File: src/rtl/multi_sin_scroller.sv
// Multi-channel scrolling sine-trace renderer.
// Each channel owns a phase register that advances by 'speed' on every
// enabled frame_start; per pixel, every channel looks up a sine table
// indexed by the column step plus its phase and reports a hit when the
// pixel row lies inside its THICK-row trace. The result is registered.
// Optional feature macro: MULTI_SIN_SCROLLER_REVERSE_EN. When defined,
// odd-index channels scroll backwards by decrementing their phase.
module multi_sin_scroller #(
  parameter int CHANNELS  = 2,
  parameter int LUT_LOG2  = 4,
  parameter int TOP_Y     = 180,
  parameter int CH_PITCH  = 80,
  parameter int BAR_SHIFT = 5,
  parameter int AMP_SHIFT = 2,
  parameter int THICK     = 4
) (
  input  logic       clk,
  input  logic       rst,
  input  logic       frame_start,
  input  logic       enable,
  input  logic [3:0] speed,
  input  logic       pix_valid,
  input  logic [9:0] pix_x,
  input  logic [9:0] pix_y,
  output logic       draw,
  output logic [1:0] ch_hit
);

  // Master 64-entry table floor(128 + 127*sin(2*pi*k/64)); shallower
  // tables are exact subsamples of it, so one table serves every depth.
  function automatic logic [7:0] sine64(input logic [5:0] k);
    logic [7:0] v;
    case (k)
      6'd0:  v = 8'd128;  6'd1:  v = 8'd140;  6'd2:  v = 8'd152;  6'd3:  v = 8'd164;
      6'd4:  v = 8'd176;  6'd5:  v = 8'd187;  6'd6:  v = 8'd198;  6'd7:  v = 8'd208;
      6'd8:  v = 8'd217;  6'd9:  v = 8'd226;  6'd10: v = 8'd233;  6'd11: v = 8'd240;
      6'd12: v = 8'd245;  6'd13: v = 8'd249;  6'd14: v = 8'd252;  6'd15: v = 8'd254;
      6'd16: v = 8'd255;  6'd17: v = 8'd254;  6'd18: v = 8'd252;  6'd19: v = 8'd249;
      6'd20: v = 8'd245;  6'd21: v = 8'd240;  6'd22: v = 8'd233;  6'd23: v = 8'd226;
      6'd24: v = 8'd217;  6'd25: v = 8'd208;  6'd26: v = 8'd198;  6'd27: v = 8'd187;
      6'd28: v = 8'd176;  6'd29: v = 8'd164;  6'd30: v = 8'd152;  6'd31: v = 8'd140;
      6'd32: v = 8'd128;  6'd33: v = 8'd115;  6'd34: v = 8'd103;  6'd35: v = 8'd91;
      6'd36: v = 8'd79;   6'd37: v = 8'd68;   6'd38: v = 8'd57;   6'd39: v = 8'd47;
      6'd40: v = 8'd38;   6'd41: v = 8'd29;   6'd42: v = 8'd22;   6'd43: v = 8'd15;
      6'd44: v = 8'd10;   6'd45: v = 8'd6;    6'd46: v = 8'd3;    6'd47: v = 8'd1;
      6'd48: v = 8'd1;    6'd49: v = 8'd1;    6'd50: v = 8'd3;    6'd51: v = 8'd6;
      6'd52: v = 8'd10;   6'd53: v = 8'd15;   6'd54: v = 8'd22;   6'd55: v = 8'd29;
      6'd56: v = 8'd38;   6'd57: v = 8'd47;   6'd58: v = 8'd57;   6'd59: v = 8'd68;
      6'd60: v = 8'd79;   6'd61: v = 8'd91;   6'd62: v = 8'd103;  default: v = 8'd115;
    endcase
    return v;
  endfunction

  // Scale a LUT_LOG2-bit index onto the 64-entry master table.
  function automatic logic [7:0] lut_value(input logic [LUT_LOG2-1:0] idx);
    logic [5:0] k;
    k = 6'(idx) << (6 - LUT_LOG2);
    return sine64(k);
  endfunction

  logic [LUT_LOG2-1:0] step;
  logic [LUT_LOG2-1:0] col_step;
  logic [CHANNELS-1:0] hit;
  logic                any_hit;
  logic [1:0]          first_ch;

  // Both the phase step and the column step wrap naturally modulo D.
  assign step     = LUT_LOG2'(speed);
  assign col_step = LUT_LOG2'(pix_x >> BAR_SHIFT);

  for (genvar c = 0; c < CHANNELS; c++) begin : g_ch
    localparam logic [10:0] BASE = 11'(TOP_Y + c * CH_PITCH);

    logic [LUT_LOG2-1:0] phase;
    logic [LUT_LOG2-1:0] next_phase;
    logic [LUT_LOG2-1:0] idx;
    logic [10:0]         wave;
    logic [11:0]         wave_end;

`ifdef MULTI_SIN_SCROLLER_REVERSE_EN
    if ((c % 2) == 1) begin : g_rev
      assign next_phase = phase - step;
    end else begin : g_fwd
      assign next_phase = phase + step;
    end
`else
    assign next_phase = phase + step;
`endif

    // Phase register: reset wins over frame_start; enable=0 freezes it.
    always_ff @(posedge clk) begin
      if (rst) begin
        phase <= '0;
      end else if (frame_start && enable) begin
        phase <= next_phase;
      end
    end

    // Rendering always reads the current (pre-update) phase.
    assign idx      = col_step + phase;
    assign wave     = BASE + 11'(lut_value(idx) >> AMP_SHIFT);
    assign wave_end = {1'b0, wave} + 12'(THICK);
    assign hit[c]   = pix_valid && ({1'b0, pix_y} >= wave) &&
                      ({2'b0, pix_y} < wave_end);
  end

  // Lowest-index hitting channel wins; index stays 0 when nothing hits.
  always_comb begin
    any_hit  = 1'b0;
    first_ch = 2'd0;
    for (int c = CHANNELS - 1; c >= 0; c--) begin
      if (hit[c]) begin
        any_hit  = 1'b1;
        first_ch = 2'(c);
      end
    end
  end

  // Output register giving the one-cycle pixel latency.
  always_ff @(posedge clk) begin
    if (rst) begin
      draw   <= 1'b0;
      ch_hit <= 2'd0;
    end else begin
      draw   <= any_hit;
      ch_hit <= any_hit ? first_ch : 2'd0;
    end
  end

endmodule

File: config.mk
export PLATFORM = asap7
export DESIGN_NAME = multi_sin_scroller
export DESIGN_NICKNAME = d
export VERILOG_FILES = /design/src/rtl/multi_sin_scroller.sv
export SDC_FILE = /design/constraint.sdc
export NUM_CORES = 1
export LEC_CHECK = 0
export BUFFER_PORTS_ARGS = -buffer_cell BUFx2_ASAP7_75t_R
export CAP_MARGIN = 20
export CORE_MARGIN = 1.5
export CORE_UTILIZATION = 30
export CORNER = TC
export CTS_BUF_LIST = BUFx4_ASAP7_75t_R BUFx8_ASAP7_75t_R BUFx16f_ASAP7_75t_R
export DETAILED_ROUTE_END_ITERATION = 8
export SYNTH_ARGS = -nofsm -noshare
export SYNTH_HDL_FRONTEND = slang
export SYNTH_SLANG_ARGS = --single-unit
File: constraint.sdc
# times in ps, capacitances in fF
create_clock -name clk -period 670 [get_ports clk]
set_input_delay 33.5 -clock clk [delete_from_list [all_inputs] [get_ports clk]]
set_output_delay 33.5 -clock clk [all_outputs]
set_load 2 [all_outputs]
File: asap7_excerpts/config.mk
# Excerpt of asap7/config.mk
# The design's config.mk overrides what is set with ?=.
export DONT_USE_CELLS          = *x1p*_ASAP7* *xp*_ASAP7*
export DONT_USE_CELLS          += SDF* ICG*
export IO_PLACER_H             ?= M4
export IO_PLACER_V             ?= M5
export MIN_ROUTING_LAYER       ?= M2
export MIN_CLK_ROUTING_LAYER   ?= M4
export MAX_ROUTING_LAYER       ?= M7
File: asap7_excerpts/tech.lef
# Excerpt of asap7/lef/asap7_tech_1x_201209.lef
LAYER M2
  TYPE ROUTING ;
  DIRECTION HORIZONTAL ;
  WIDTH 0.018 ;
  PITCH 0.045 0.036 ;
END M2
LAYER M3
  TYPE ROUTING ;
  DIRECTION VERTICAL ;
  PITCH 0.036 ;
  WIDTH 0.018 ;
END M3
LAYER M4
  TYPE ROUTING ;
  DIRECTION HORIZONTAL ;
  PITCH 0.048 ;
  WIDTH 0.024 ;
END M4
LAYER M5
  TYPE ROUTING ;
  DIRECTION VERTICAL ;
  PITCH 0.048 ;
  WIDTH 0.024 ;
END M5
LAYER M6
  TYPE ROUTING ;
  DIRECTION HORIZONTAL ;
  PITCH 0.064 ;
  WIDTH 0.032 ;
END M6
LAYER M7
  TYPE ROUTING ;
  DIRECTION VERTICAL ;
  PITCH 0.064 ;
  WIDTH 0.032 ;
  TYPE ROUTING ;
  DIRECTION VERTICAL ;
END M7
# Excerpt of asap7/lef/asap7sc7p5t_28_R_1x_220121a.lef
SITE asap7sc7p5t
  CLASS CORE ;
  SIZE 0.054 BY 0.270 ;
END asap7sc7p5t
File: asap7_excerpts/setRC.tcl
# Excerpt of asap7/setRC.tcl
# Resistance in kohm and capacitance in fF, per um of wire. Final timing uses extracted values instead.
set_layer_rc -layer M2 -resistance 4.62311E-02 -capacitance 1.84542E-01
set_layer_rc -layer M3 -resistance 3.63251E-02 -capacitance 1.53955E-01
set_layer_rc -layer M4 -resistance 2.03083E-02 -capacitance 1.89434E-01
set_layer_rc -layer M5 -resistance 1.93005E-02 -capacitance 1.71593E-01
set_layer_rc -layer M6 -resistance 1.18619E-02 -capacitance 1.76146E-01
set_layer_rc -layer M7 -resistance 1.25311E-02 -capacitance 1.47030E-01
set_wire_rc -signal -resistance 3.23151E-02 -capacitance 1.73323E-01
set_wire_rc -clock -resistance 5.13971E-02 -capacitance 1.44549E-01
File: asap7_excerpts/cells.lib
/* An excerpt, not the whole library; the values are those that the flow read. It holds, for a
   selection of cell families, the type with the most total area after synthesis (run 1). Some cells
   of the worst setup path after layout (run 1) are included. Some of that path's arcs have their
   delay table, with only the index points near the path's slews and loads. Where several tables fit
   an arc's edges, the slowest sets its delay; tables that set no delay on this path are left out.
   Units and nominal conditions, the same in each file, are given once. Everything else is left out.
   */
/* asap7/lib/NLDM/asap7sc7p5t_AO_RVT_TT_nldm_211120.lib.gz */
library (asap7sc7p5t_AO_RVT_TT_nldm_211120) {
  delay_model : table_lookup;
  capacitive_load_unit (1,ff);
  leakage_power_unit : "1pW";
  time_unit : "1ps";
  voltage_unit : "1V";
  nom_temperature : 25;
  nom_voltage : 0.7;
  operating_conditions (PVT_0P7V_25C) {
    process : 1;
    temperature : 25;
    voltage : 0.7;
  }
  lu_table_template (delay_template_7x7_x1) {
    variable_1 : input_net_transition;
    variable_2 : total_output_net_capacitance;
  }
  cell (AO21x1_ASAP7_75t_R) {
    area : 0.08748;
    leakage_power () {
      value : 121.333;
    }
    pin (Y) {
      direction : output;
      function : "(A1 * A2) + (B)";
      timing () {
        related_pin : "A1";
        timing_sense : positive_unate;
        timing_type : combinational;
        cell_fall (delay_template_7x7_x1) {
          index_1 ("20, 40, 80");
          index_2 ("0.72, 1.44, 2.88");
          values ( \
            "24.4273, 27.4572, 32.7291", \
            "29.9196, 33.0527, 38.3962", \
            "37.4254, 40.6912, 46.1233" \
          );
        }
      }
    }
    pin (A1) {
      direction : input;
      capacitance : 0.556025;
    }
    pin (A2) {
      direction : input;
      capacitance : 0.57002;
    }
    pin (B) {
      direction : input;
      capacitance : 0.570737;
    }
  }
}
/* asap7/lib/NLDM/asap7sc7p5t_INVBUF_RVT_TT_nldm_220122.lib.gz */
library (asap7sc7p5t_INVBUF_RVT_TT_nldm_211120) {
  lu_table_template (delay_template_7x7_x1) {
    variable_1 : input_net_transition;
    variable_2 : total_output_net_capacitance;
  }
  cell (INVx1_ASAP7_75t_R) {
    area : 0.04374;
    pin (Y) {
      direction : output;
      function : "!A";
      timing () {
        related_pin : "A";
        timing_sense : negative_unate;
        timing_type : combinational;
        cell_fall (delay_template_7x7_x1) {
          index_1 ("40, 80, 160");
          index_2 ("0.72, 1.44, 2.88, 5.76, 11.52");
          values ( \
            "13.269, 17.8226, 24.5832, 35.049, 53.655", \
            "17.3575, 23.7179, 33.1966, 47.1425, 68.0362", \
            "22.5185, 31.2389, 44.3655, 63.7283, 92.1292" \
          );
        }
      }
    }
    pin (A) {
      direction : input;
      capacitance : 0.619928;
    }
  }
}
/* asap7/lib/NLDM/asap7sc7p5t_OA_RVT_TT_nldm_211120.lib.gz */
library (asap7sc7p5t_OA_RVT_TT_nldm_211120) {
  lu_table_template (delay_template_7x7_x1) {
    variable_1 : input_net_transition;
    variable_2 : total_output_net_capacitance;
  }
  cell (OA211x2_ASAP7_75t_R) {
    area : 0.11664;
    leakage_power () {
      value : 158.446;
    }
    pin (Y) {
      direction : output;
      function : "(A1 * B * C) + (A2 * B * C)";
      timing () {
        related_pin : "B";
        timing_sense : positive_unate;
        timing_type : combinational;
        when : "(A1 * A2 * C)";
        cell_fall (delay_template_7x7_x1) {
          index_1 ("10, 20");
          index_2 ("1.44, 2.88");
          values ( \
            "36.8354, 40.8781", \
            "40.1358, 44.159" \
          );
        }
      }
    }
    pin (A1) {
      direction : input;
      capacitance : 0.488092;
    }
    pin (A2) {
      direction : input;
      capacitance : 0.516908;
    }
    pin (B) {
      direction : input;
      capacitance : 0.393812;
    }
    pin (C) {
      direction : input;
      capacitance : 0.404454;
    }
  }
}
/* asap7/lib/NLDM/asap7sc7p5t_SEQ_RVT_TT_nldm_220123.lib */
library (asap7sc7p5t_SEQ_RVT_TT_nldm_220123) {
  lu_table_template (delay_template_7x7) {
    variable_1 : input_net_transition;
    variable_2 : total_output_net_capacitance;
  }
  cell (DFFHQNx1_ASAP7_75t_R) {
    area : 0.2916;
    leakage_power () {
      value : 229.737;
    }
    pin (QN) {
      direction : output;
      function : "IQN";
      timing () {
        related_pin : "CLK";
        timing_sense : non_unate;
        timing_type : rising_edge;
        cell_rise (delay_template_7x7) {
          index_1 ("10, 20");
          index_2 ("2.88, 5.76, 11.52");
          values ( \
            "61.4278, 74.7336, 98.3684", \
            "64.6866, 77.9935, 101.628" \
          );
        }
      }
    }
    pin (CLK) {
      direction : input;
      capacitance : 0.474736;
    }
    pin (D) {
      direction : input;
      capacitance : 0.558822;
    }
    ff (IQN,IQNN) {
      clocked_on : "CLK";
      next_state : "!D";
    }
  }
}
/* asap7/lib/NLDM/asap7sc7p5t_SIMPLE_RVT_TT_nldm_211120.lib.gz */
library (asap7sc7p5t_SIMPLE_RVT_TT_nldm_211120) {
  cell (AND2x2_ASAP7_75t_R) {
    area : 0.08748;
    leakage_power () {
      value : 149.786;
    }
    pin (Y) {
      direction : output;
      function : "(A * B)";
    }
    pin (A) {
      direction : input;
      capacitance : 0.483326;
    }
    pin (B) {
      direction : input;
      capacitance : 0.526322;
    }
  }
  cell (XNOR2x2_ASAP7_75t_R) {
    area : 0.16038;
    leakage_power () {
      value : 236.537;
    }
    pin (Y) {
      direction : output;
      function : "(A * B) + (!A * !B)";
    }
    pin (A) {
      direction : input;
      capacitance : 0.972655;
    }
    pin (B) {
      direction : input;
      capacitance : 0.940348;
    }
  }
}
=== Yosys cells after proc, flatten, opt, wreduce, memory -nomap -nowiden ===
Memory sizes are Yosys's and may differ from the RTL's.
Cells that the tools add are included.

* Latch bits: 0
* Logic and storage cells: 28
* Register bits after elaboration: 11
* Memories: 2
* Bits in writable memories: 0
* ROM bits: 1024
* Input port bits: 29
* Output and inout port bits: 3

* Eq/ne operators: 0
* Reduce and logical (&&, ||, !) cells: 6
* Multipliers: 0
* $add $sub $neg: 8
* Mux-type cells: 3
* $lt $le $gt $ge: 4
* Div/mod/pow operators: 0
* Shift operators: 0
* Bitwise operators: 1

{| class="wikitable"
|+ Memories
! memory !! depth !! width !! read ports !! clocked after memory_dff !! wr ports !! line !! source
|-
| (name not given) || 64 || 8 || 1 || 0 || 0 || 33 || <nowiki>case (k)</nowiki>
|-
| (name not given) || 64 || 8 || 1 || 0 || 0 || 33 ||
|}

{| class="wikitable"
|+ Operator list
! kind !! number
|-
| $add A4 B4 Y4 || 4
|-
| $add A10 B3 Y11 const B || 1
|-
| $lt A10 B11 Y1 || 1
|-
| $add A9 B3 Y10 const B || 1
|-
| $add A9 B6 Y10 const A || 1
|-
| $ge A10 B10 Y1 || 1
|-
| $ge A10 B9 Y1 || 1
|-
| $lt A10 B10 Y1 || 1
|-
| $add A8 B6 Y9 const A || 1
|-
| $logic_and A1 B1 Y1 || 5
|-
| $mux W1 || 3
|-
| $reduce_or A3 Y1 || 1
|-
| $not A1 Y1 || 1
|}

=== Logic depth before layout (Yosys ltp) ===
Gate-level depths: netlist (run 1).
An unclocked memory read counts as a cell.

* Depth after elaboration: 10
* Gate-level depth with buffers: 16
* Depth with buffers taken out: 14

=== Worst setup path after synthesis (run 1) ===
No wires, ideal clock.

* Kind: reg2reg
* From: register g_ch[1].phase[0]
* To: register draw
* Arrival: 500.0 ps
* Library setup time: 5.7 ps
* Buffers on the path: 2
* Required time: 664.3 ps
* Setup slack: 164.3 ps
* Cell stages (with the launch flop): 17
* Clock period less this slack: 505.7 ps
* Cells stage by stage: DFFHQNx1 -> BUFx2 -> INVx1 -> AND2x2 -> FAx1 -> XNOR2x2 -> XOR2x2 -> AND3x1 -> AOI21x1 -> AO21x2 -> AO21x2 -> OA211x2 -> AO222x2 -> OA211x2 -> OA211x2 -> BUFx6f -> AO21x2

* Word-level cells in the longest chain between the ends: 8
* Elaborated cells on any way between the ends: 10
* Those cells by class: 3 x add/sub; 2 x order compare; 2 x mux; 2 x reduce/logical; 1 x memory

{| class="wikitable"
|+ Ends and longest elaborated chain
! element !! line !! source
|-
| start: declaration || 74 || <nowiki>logic [LUT_LOG2-1:0] phase;</nowiki>
|-
| start signal: assignment || 95 || <nowiki>phase <= next_phase;</nowiki>
|-
| $add A4 B4 Y4 * || 100 || <nowiki>assign idx = col_step + phase;</nowiki>
|-
| $mem_v2 Z64 W8 * || n/a ||
|-
| $add A9 B6 Y10 * || 101 || <nowiki>assign wave = BASE + 11'(lut_value(idx) >> AMP_SHIFT);</nowiki>
|-
| $add A10 B3 Y11 or $ge A10 B10 Y1 (tied branches) || 102, 103 ||
|-
| $lt A10 B11 Y1 or $logic_and A1 B1 Y1 (tied branches) || 104, 103 ||
|-
| $logic_and A1 B1 Y1 * || 103 || <nowiki>assign hit[c] = pix_valid && ({1'b0, pix_y} >= wave) &&</nowiki>
|-
| $mux W1 * (2 in series) || 112 || <nowiki>if (hit[c]) begin</nowiki>
|-
| end signal: assignment || 125 || <nowiki>draw <= any_hit;</nowiki>
|-
| end: declaration || 25 || <nowiki>output logic draw,</nowiki>
|}

Every way passes the cells marked *; elsewhere a longest branch is shown, timed or not.
A chain may end at the register's enable or synchronous reset.

=== Final worst setup path (run 1) ===
* From: register g_ch[0].phase[0]
* To: register draw

* Word-level cells in the longest chain between the ends: 7
* Elaborated cells on any way between the ends: 9
* Those cells by class: 3 x add/sub; 2 x order compare; 1 x mux; 2 x reduce/logical; 1 x memory

{| class="wikitable"
|+ Ends and longest elaborated chain
! element !! line
|-
| start: declaration || 74
|-
| start signal: assignment || 95
|-
| $add A4 B4 Y4 * || 100
|-
| $mem_v2 Z64 W8 * || n/a
|-
| $add A8 B6 Y9 * || 101
|-
| $add A9 B3 Y10 or $ge A10 B9 Y1 (tied branches) || 102, 103
|-
| $lt A10 B10 Y1 or $logic_and A1 B1 Y1 (tied branches) || 104, 103
|-
| $logic_and A1 B1 Y1 * || 103
|-
| $mux W1 * || 112
|}

Marked as above.

=== Use of the excerpt's cells after synthesis (run 1) ===
{| class="wikitable"
|+ Cells by type
! cell type !! number !! total area (um2)
|-
| DFFHQNx1 || 10 || 2.916
|-
| XNOR2x2 || 14 || 2.245
|-
| AO21x1 || 20 || 1.750
|-
| OA211x2 || 15 || 1.750
|-
| AND2x2 || 15 || 1.312
|-
| INVx1 || 20 || 0.875
|-
| types not in the excerpt (33) || 131 || 15.192
|-
| all cells || 225 || 26.040
|}

=== Slew, load and delay along the final worst setup path (run 1) ===
With extracted wires. A load is pins plus wire; the timer also models wire resistance, so a delay can differ from the table's value at that load.

* Kind: reg2reg
* Clock arrival at the launching flip-flop: 48.6 ps

{| class="wikitable"
|+ Arc by arc
! cell type !! timing arc !! transitions !! wire delay to the input (ps) !! input transition (ps) !! fanout !! load capacitance (fF) !! arc delay (ps) !! output arrival (ps)
|-
| DFFHQNx1 || CLK->QN || rise->rise || 0.0 || 17.2 || 7 || 6.21 || 78.6 || 127.3
|-
| INVx1 || A->Y || rise->fall || 0.6 || 66.4 || 4 || 3.48 || 32.7 || 160.6
|-
| NAND2x1 || A->Y || fall->rise || 0.2 || 39.2 || 1 || 1.65 || 26.0 || 186.8
|-
| FAx1 || CI->SN || rise->rise || 0.1 || 27.4 || 4 || 3.43 || 88.9 || 275.8
|-
| INVx1 || A->Y || rise->fall || 0.4 || 107.0 || 4 || 2.34 || 32.8 || 309.1
|-
| AO21x1 || A1->Y || fall->fall || 0.2 || 39.2 || 3 || 2.11 || 35.2 || 344.4
|-
| AND2x2 || B->Y || fall->fall || 0.2 || 19.9 || 3 || 2.07 || 25.6 || 370.2
|-
| OR5x1 || E->Y || fall->fall || 0.1 || 12.5 || 1 || 0.47 || 45.4 || 415.8
|-
| OA211x2 || B->Y || fall->fall || 0.0 || 14.2 || 1 || 1.05 || 37.1 || 452.9
|-
| MAJx2 || C->Y || fall->fall || 0.1 || 13.9 || 1 || 1.00 || 28.8 || 481.8
|-
| MAJx2 || C->Y || fall->fall || 0.1 || 10.7 || 1 || 1.05 || 27.9 || 509.8
|-
| MAJx2 || C->Y || fall->fall || 0.1 || 10.8 || 1 || 1.19 || 28.3 || 538.2
|-
| AOI21x1 || A1->Y || fall->rise || 0.1 || 11.3 || 1 || 0.62 || 10.8 || 549.1
|-
| AO21x2 || A1->Y || rise->rise || 0.0 || 15.6 || 1 || 0.63 || 20.6 || 569.8
|}

* Arrival: 569.8 ps
* Required time: 708.9 ps
* Setup slack: 139.1 ps

==> impl_metrics.ini, run 1 <==
[sta]
rsz0062_at_grt = false
finalMaxSlewViolations = 0
setup_ws_ps = 139
tightest_slew_ps = 107
setup_viol = 0
slew_headroom_pct = 66.6
min_period_over_period_pct = 79.2
finalSetupTns_ps = 0
finalHoldViolCount = 0
fmax_ghz = 1.88
fin_skew_ps = 1.60
hold_ws_ps = 29.1
finalCriticalPeriod_ps = 531

[power]
power_frac_comb_pct = 63.0
p_int_mw = 0.0692
vdd.ir_drop.worst_mv = 1.09
p_clk_share_pct = 18.2
p_switching_mw = 0.0442
power_density_nw_per_um2 = 3870
p_leak_nw = 21.7
switching_share_pct = 39.0
seqPwrFrac_pct = 18.8
power_mw = 0.113

[clock_network]
htreeDepth = 1
cts_tree = built
postCtsResizedCells = 0
numCtsBuffers = 3
cts_sinks = 10
cts_root_buf = BUFx4
postCtsSetupRepairBufs = 0
cts_max_path_buffers = 2
insertion_delay_ps = 49
path_clk_slew_ps = 18
cts_hold_buffers = 0

[routing]
num_vias = 2022
m4_length_um = 55
drtIter0Drc = 70
drt_wl_total_um = 517
route.detailed.drc = 0
drt_first_pass_iters = 4
wl_m3_um = 227
antenna_left = 0
wl_m2_um = 227
routed_via_density = 6.50
routedWlPerCell_um = 1.66

[layout]
nNetsFinal = 279
n_fill_cell = 428
multiInputGateArea_sq_um = 21.0
diodes = 0
drive_gt1_share_pct = 46.5
regArea_sq_um = 2.92
stdcell_count = 311
area_growth_pct = 12.6

[synth]
ys_ff_latch = 10
yosysUniqueCellTypes = 39
synth_cells = 225
syn_area_sq_um = 26.0
yosysTopAreaCell = DFFHQNx1
netlist.area_leader.share_pct = 11.2
syn_area_per_cell_sq_um = 0.116
yosys-top-cells-area = DFFHQNx1 (11%), XNOR2x2 (8.6%), AO21x1 (6.7%)
seq_area_frac_synth_pct = 11.2
synth_commonest_cells = AO21x1 (20), INVx1 (20), AND2x2 (15), OA211x2 (15), XNOR2x2 (14)
synthFlopType = DFFHQNx1
yosys_warnings = 1
syn-num-nets = 260
async_flop_share_pct = 0

[critical_path]
cp_data_arrival_time_ps = 570
cp-end-kind = flip-flop
start_kind = flip-flop
crit_type = flip-flop to flip-flop
cp.required_ps = 709
cp_max_fo = 7

[outcome]
status = complete, no violations

[job]
cap_violations = 0

[floorplanning]
fp.dieArea_sq_um = 152
die_x_um = 12.3
core_sq_um = 85.3
num_rows = 34
num_io_pins = 32
fp.dieH_um = 12.3
start_util_pct = 30.5

[global_routing]
grt_max_degree = 13
grt_usage_pct = 4.21
grt_pass1_wl_um = 859
grt_pass1_vias = 1906
overflow = 0

[placement]
finalWeightedCongestion = 0.532
pre_cts_ws_ps = 135
placed_cells = 307
numPortBuffers = 24
dp_hpwl_um = 434

[worst_hold_path]
hold_path_class = input port to flip-flop
-- final timing paths --
check / end / depth (start not counted) / start / slack [ps]
min: g_ch[0].phase[3]$_SDFFE_PP0P_ / 3 / rst / 29
min reg2reg: g_ch[1].phase[3]$_SDFFE_PP0P_ / 2 / g_ch[1].phase[3]$_SDFFE_PP0P_ / 73
max: draw$_SDFF_PP0_ / 13 / g_ch[0].phase[0]$_SDFFE_PP0P_ / 139
max reg2reg: draw$_SDFF_PP0_ / 13 / g_ch[0].phase[0]$_SDFFE_PP0P_ / 139
-- cell usage in the layout, fill, tap and decap left out, types with 6 or more instances in the layout --
master    netlist  layout
BUFx2           8      24
INVx1          20      20
AO21x1         20      20
AND2x2         15      15
OA211x2        15      15
XNOR2x2        14      14
NAND2x1        12      12
OR3x1          11      11
AND3x1         11      11
OAI21x1        10      10
DFFHQNx1       10      10
OA21x2          9       9
NOR2x1          8       8
MAJx2           7       7
FAx1            6       6
-- worst max-delay path: stages, from the launching register on --
cell	delay, ps
DFFHQNx1	79
INVx1	33
NAND2x1	26
FAx1	89
INVx1	33
AO21x1	35
AND2x2	26
OR5x1	45
OA211x2	37
MAJx2	29
MAJx2	28
MAJx2	28
AOI21x1	11
AO21x2	21
-- sequential cells by signal (all words and copies together) (netlist names) --
| register | count |
|---|---|
| g_ch.phase | 8 |
| draw | 1 |
| ch_hit | 1 |
-- cell families (layout without fill, tap and decap cells) --
logic type	after synthesis	in the layout	share of synthesized area, %
AOI/OAI and AO/OA	79	79	36.5
and+or+nand+nor	69	69	24.0
buffers and inverters	34	52	8.17
xor gates and xnor gates	19	19	11.7
adders and majority gates	13	13	8.23
DFF	10	10	11.2
other	1	1	0.168
-- power groups by stage --
stage / Clock, mW / Sequential [mW] / Combinational [mW]
after floorplan: 0 / 0.0210 / 0.0648
after global placement: 0 / 0.0220 / 0.0711
after detailed placement: 0 / 0.0220 / 0.0715
after CTS: 0.0207 / 0.0214 / 0.0715
after global routing: 0.0214 / 0.0215 / 0.0750
final: 0.0206 / 0.0214 / 0.0714
-- layout make-up --
type	count	area share, %
sequential	10	9.95
multi-input combinational	180	71.5
tie	1	0.149
inverter	23	3.78
clock buffer	4	1.64
timing repair buffer	25	6.27
tap	68	6.76
-- layer usage --
| layer | global-route usage [%] | part of all wire [%] | vias up |
|---|---|---|---|
| M3 | 8.08 | 44 | 105 |
| M1 | - | - | 829 |
| M5 | 0.434 | 1.2 | 0 |
| M2 | 10.2 | 44 | 1082 |
| M7 | 0 | 0 | - |
| M6 | 0 | 0 | 0 |
| M4 | 1.71 | 11 | 6 |
-- metrics by stage --
step | util [%] | cell area (sq um)
5_1_grt | 34.4 | 29.3
6_report | 34.4 | 29.3
2_1_floorplan | - | 26.0
4_1_cts | 34.4 | 29.3
3_5_place_dp | 33.8 | 28.8
3_3_place_gp | 33.8 | 28.8
No activity file was read; power rests on OpenSTA's default activity.
==> inputs of run 2 (changes only) <==
==> constraint.sdc (replaced) <==
# times in ps, capacitances in fF
create_clock -name clk -period 540 [get_ports clk]
set_input_delay 27 -clock clk [delete_from_list [all_inputs] [get_ports clk]]
set_output_delay 27 -clock clk [all_outputs]
set_load 2 [all_outputs]
==> run 2 against run 1 <==
Compared with the run above: clock skew up 0.094 ps; via count increased by 2.2%; non-clock buffer count increased by 4; worst setup slack lost 97 ps; total power increased by 25%; cell area rose by 1.2%; die area stayed put; clock power rose by 24%; wire length is 1.2% lower; combinational power up 26%; count of clock-buffer cells in the layout is the same; sequential power up 21%; highest routed layer unchanged.
==> impl_metrics.ini, run 2 (synthesis results as in run 1) <==
[outcome]
status = complete, no violations

[layout]
n_fill_cell = 424
largest-register = g_ch.phase
area_growth_pct = 13.9
mostFrequentLayoutCell = BUFx2
largest_reg_flops = 8
top_regs = g_ch.phase (8), ch_hit (1), draw (1)
final_cell_mix = BUFx2 (24), INVx1 (20), AO21x1 (20)
drive_gt1_share_pct = 47.4
diodes = 0
nNetsFinal = 283

[floorplanning]
die_x_um = 12.3
fp.dieH_um = 12.3
num_rows = 34
start_util_pct = 30.5
core_sq_um = 85.3
fp.dieArea_sq_um = 152
num_io_pins = 32

[power]
vdd.ir_drop.worst_mv = 1.18
power_density_nw_per_um2 = 4780
p_leak_nw = 22.2
seqPwrFrac_pct = 18.3
p_switching_mw = 0.0551
power_frac_comb_pct = 63.7
p_int_mw = 0.0867
switching_share_pct = 38.8
p_clk_share_pct = 18.0

[routing]
routedWlPerCell_um = 1.62
routed_via_density = 6.56
drtIter0Drc = 59
m4_length_um = 49
wl_m3_um = 223
antenna_left = 0
wl_m2_um = 234
num_vias = 2066
drt_first_pass_iters = 3
route.detailed.drc = 0
drt_wl_total_um = 511

[clock_network]
cts_root_buf = BUFx4
cts_tree = built
cts_sinks = 10
postCtsSetupRepairBufs = 0
cts_hold_buffers = 0
numCtsBuffers = 3
cts_max_path_buffers = 2
htreeDepth = 1
postCtsResizedCells = 0
insertion_delay_ps = 49
path_clk_slew_ps = 18

[placement]
numPortBuffers = 24
dp_hpwl_um = 432
pre_cts_ws_ps = 43.8
finalWeightedCongestion = 0.527

[worst_hold_path]
hold_path_class = input port to flip-flop
min_path_cells = 3

[sta]
finalHoldViolCount = 0
setup_ws_ps = 41.8
rsz0062_at_grt = false
finalMaxSlewViolations = 0
finalCriticalPeriod_ps = 498
fin_skew_ps = 1.69
fmax_ghz = 2.01
tightest_slew_ps = 104
slew_headroom_pct = 67.5
setup_viol = 0
finalSetupTns_ps = 0
hold_ws_ps = 23.7
min_period_over_period_pct = 92.3

[global_routing]
grt_pass1_vias = 1873
grt_max_degree = 13
overflow = 0
grt_usage_pct = 4.17
grt_pass1_wl_um = 861

[critical_path]
cp_data_arrival_time_ps = 544
crit_type = flip-flop to flip-flop
rr_worst_depth = 13
start_kind = flip-flop
reg2reg_slack_ps = 42
cp-end-kind = flip-flop
cp_max_fo = 5
cp.required_ps = 586

[job]
cap_violations = 0
-- run 2: area by class of cell --
type	count	area, sq um	area share, %
sequential	10	2.92	9.83
tie	1	0.0437	0.147
timing repair buffer	29	2.19	7.37
inverter	23	1.11	3.73
multi-input combinational	180	21.0	70.6
tap	68	1.98	6.68
clock buffer	4	0.481	1.62
-- run 2: worst max-delay path, stage by stage, from the launching register on --
cell and delay, ps:
DFFHQNx1 67, INVx1 30, FAx1 33, XNOR2x2 44, XOR2x2 39, AND3x1 37, AOI21x1 13, AO21x2 31
AO21x2 34, OA211x2 34, AO222x2 42, OA211x2 31, OA211x2 34, AO21x2 26
-- run 2: worst paths after layout --
path                                   end                     startpoint
max                        draw$_SDFF_PP0_  g_ch[1].phase[1]$_SDFFE_PP0P_
min          g_ch[1].phase[3]$_SDFFE_PP0P_                            rst
max reg2reg                draw$_SDFF_PP0_  g_ch[1].phase[1]$_SDFFE_PP0P_
min reg2reg  g_ch[1].phase[3]$_SDFFE_PP0P_  g_ch[1].phase[3]$_SDFFE_PP0P_
-- run 2: power groups by stage --
stage	combinational (mW)	sequential (mW)	clock (mW)
final	0.0903	0.0260	0.0255
after global routing	0.0947	0.0261	0.0266
after CTS	0.0905	0.0260	0.0258
after detailed placement	0.0904	0.0268	0
after global placement	0.0901	0.0268	0
after floorplan	0.0804	0.0260	0
-- run 2: stage by stage --
stage | cell area (sq um) | power (mW) | util, % | instances
after floorplan | 26.0 | 0.106 | - | 225
after global placement | 29.2 | 0.117 | 34.2 | 311
after detailed placement | 29.2 | 0.117 | 34.2 | 311
after CTS | 29.7 | 0.142 | 34.8 | 315
after global routing | 29.7 | 0.147 | 34.8 | 315
final | 29.7 | 0.142 | 34.8 | 315
-- run 2: per-layer routing --
layer,part of all wire [%],GRT usage (%)
M2,46,10.7
M3,44,7.43
M4,9.6,1.74
M5,0.78,0.352
M6,0,0
M7,0,0
==> inputs of run 3 (changes only) <==
==> constraint.sdc (replaced) <==
# times in ps, capacitances in fF
create_clock -name clk -period 420 [get_ports clk]
set_input_delay 21 -clock clk [delete_from_list [all_inputs] [get_ports clk]]
set_output_delay 21 -clock clk [all_outputs]
set_load 2 [all_outputs]
==> run 3 against run 2 <==
Compared with the run above: register-to-register slack lost 72 ps; flip-flop and latch count is the same; clock skew shrank 0.36 ps; clock power grew 25%; critical path type unchanged; utilization grew 3.7 points; combinational power grew 51%; worst setup slack lost 72 ps; total power grew 41%; global-route usage grew 0.24 points; the run now ends with setup timing unresolved.
==> impl_metrics.ini, run 3 (synthesis results as in run 1) <==
[clock_network]
numCtsBuffers = 3
cts_hold_buffers = 0
cts_max_path_buffers = 2
postCtsResizedCells = 0
cts_root_buf = BUFx4
insertion_delay_ps = 48
cts_tree = built
htreeDepth = 1
postCtsSetupRepairBufs = 0
path_clk_slew_ps = 17
cts_sinks = 10

[global_routing]
grt_usage_pct = 4.40
grt_pass1_wl_um = 906
grt_max_degree = 13
grt_pass1_vias = 2060
overflow = 0

[routing]
m4_length_um = 56
routedWlPerCell_um = 1.54
drt_wl_total_um = 538
antenna_left = 0
route.detailed.drc = 0
wl_m2_um = 218
wl_m3_um = 257
num_vias = 2194
drt_first_pass_iters = 3
routed_via_density = 6.29
drtIter0Drc = 61

[worst_hold_path]
hold_path_class = input port to flip-flop

[floorplanning]
core_sq_um = 85.3
die_x_um = 12.3
fp.dieH_um = 12.3
start_util_pct = 30.5
num_io_pins = 32
fp.dieArea_sq_um = 152
num_rows = 34

[critical_path]
crit_family = compound AO/OA/AOI/OAI gates
path_cells = INVx2 -> AND2x4 -> FAx1 -> XNOR2x2 -> XOR2x2 -> AND3x4 -> AOI21x1 -> AO21x2 -> AO21x2 -> OA211x2 -> AO222x2 -> OA211x2 -> OA211x2 -> AO21x2
cp-end-kind = flip-flop
crit_type = flip-flop to flip-flop
cp.required_ps = 465
cp_data_arrival_time_ps = 496
critPathMaxStageDelay_ps = 58
crit_path_top_delay_cell = DFFHQNx1
cp_max_fo = 4
cp.buffers_inverters = 1
start_kind = flip-flop

[layout]
drive_gt1_share_pct = 54.8
diodes = 0
mostFrequentLayoutCell = BUFx3
final_cell_mix = BUFx3 (39), BUFx2 (24), AO21x1 (20)
nNetsFinal = 317
largest-register = g_ch.phase
area_growth_pct = 26.1
top_regs = g_ch.phase (8), ch_hit (1), draw (1)
largest_reg_flops = 8
final_util_pct = 38.5

[sta]
finalHoldViolCount = 0
setup_ws_ps = -30.6
setup_viol = 2
min_period_over_period_pct = 107
finalCriticalPeriod_ps = 451
fmax_ghz = 2.22
finalMaxSlewViolations = 0
hold_ws_ps = 20.3
tightest_slew_ps = 107
rsz0062_at_grt = true
fin_skew_ps = 1.33
slew_headroom_pct = 66.4

[placement]
pre_cts_ws_ps = -29.9
dp_hpwl_um = 469
finalWeightedCongestion = 0.553
numPortBuffers = 24

[job]
cap_violations = 0

[power]
p_leak_nw = 26.8
power_density_nw_per_um2 = 6100
vdd.ir_drop.worst_mv = 1.51

[outcome]
violations = setup timing
status = finished with violations
==> run 3: stage by stage <==
stage / total power, mW / area [sq um] / instances / TNS [ps]
floorplan: 0.138 / 26.3 / 225 / -113
global placement: 0.169 / 32.4 / 345 / -29.9
detailed placement: 0.170 / 32.4 / 345 / -35.0
CTS: 0.202 / 32.8 / 349 / -39.3
global route: 0.209 / 32.8 / 349 / -60.8
finish: 0.201 / 32.8 / 349 / -36.9
==> run 3: worst reg2reg max path: stages, from the launching register on <==
cell,delay [ps]
DFFHQNx1,58
INVx2,11
AND2x4,21
FAx1,23
XNOR2x2,43
XOR2x2,36
AND3x4,29
AOI21x1,10
AO21x2,27
AO21x2,28
OA211x2,32
AO222x2,41
OA211x2,31
OA211x2,33
AO21x2,26
==> run 3: area by class of cell <==
type	count	area, sq um
fillers	443	52.4
multi-input cells	180	21.1
repair buffers	63	5.16
flip-flops and latches	10	2.92
well taps	68	1.98
inverters	23	1.14
clock buffers	4	0.481
tie cells	1	0.0437
==> run 3: power breakdown <==
group          leakage [nW]  total, mW  internal [mW]  switching (mW)
Combinational          24.0      0.136         0.0752          0.0608
Clock                 0.597     0.0320         0.0207          0.0112
Sequential             2.23     0.0325         0.0306         0.00196
==> run 3: final timing paths <==
check                                                     end  cells past startpoint                     startpoint  slack [ps]
worst max-delay path                          draw$_SDFF_PP0_                     14  g_ch[1].phase[0]$_SDFFE_PP0P_         -31
worst min-delay path            g_ch[0].phase[3]$_SDFFE_PP0P_                      3                            rst          20
worst max register to register                draw$_SDFF_PP0_                     14  g_ch[1].phase[0]$_SDFFE_PP0P_         -31
worst min register to register  g_ch[0].phase[3]$_SDFFE_PP0P_                      2  g_ch[0].phase[3]$_SDFFE_PP0P_          71
==> run 3: layer usage <==
layer	part of all wire [%]	vias to the layer above	GRT usage (%)
M2	41	1188	10.3
M5	1.1	0	0.515
M7	0	-	0
M4	10	6	1.58
M1	-	905	-
M6	0	0	0
M3	48	95	8.85
==> run 3: timing repair <==
action | CTS | global route
endpoints found under the hold margin | 0 | 0
setup endpoints to repair | 2 | 2
pin swaps | 1 | 3
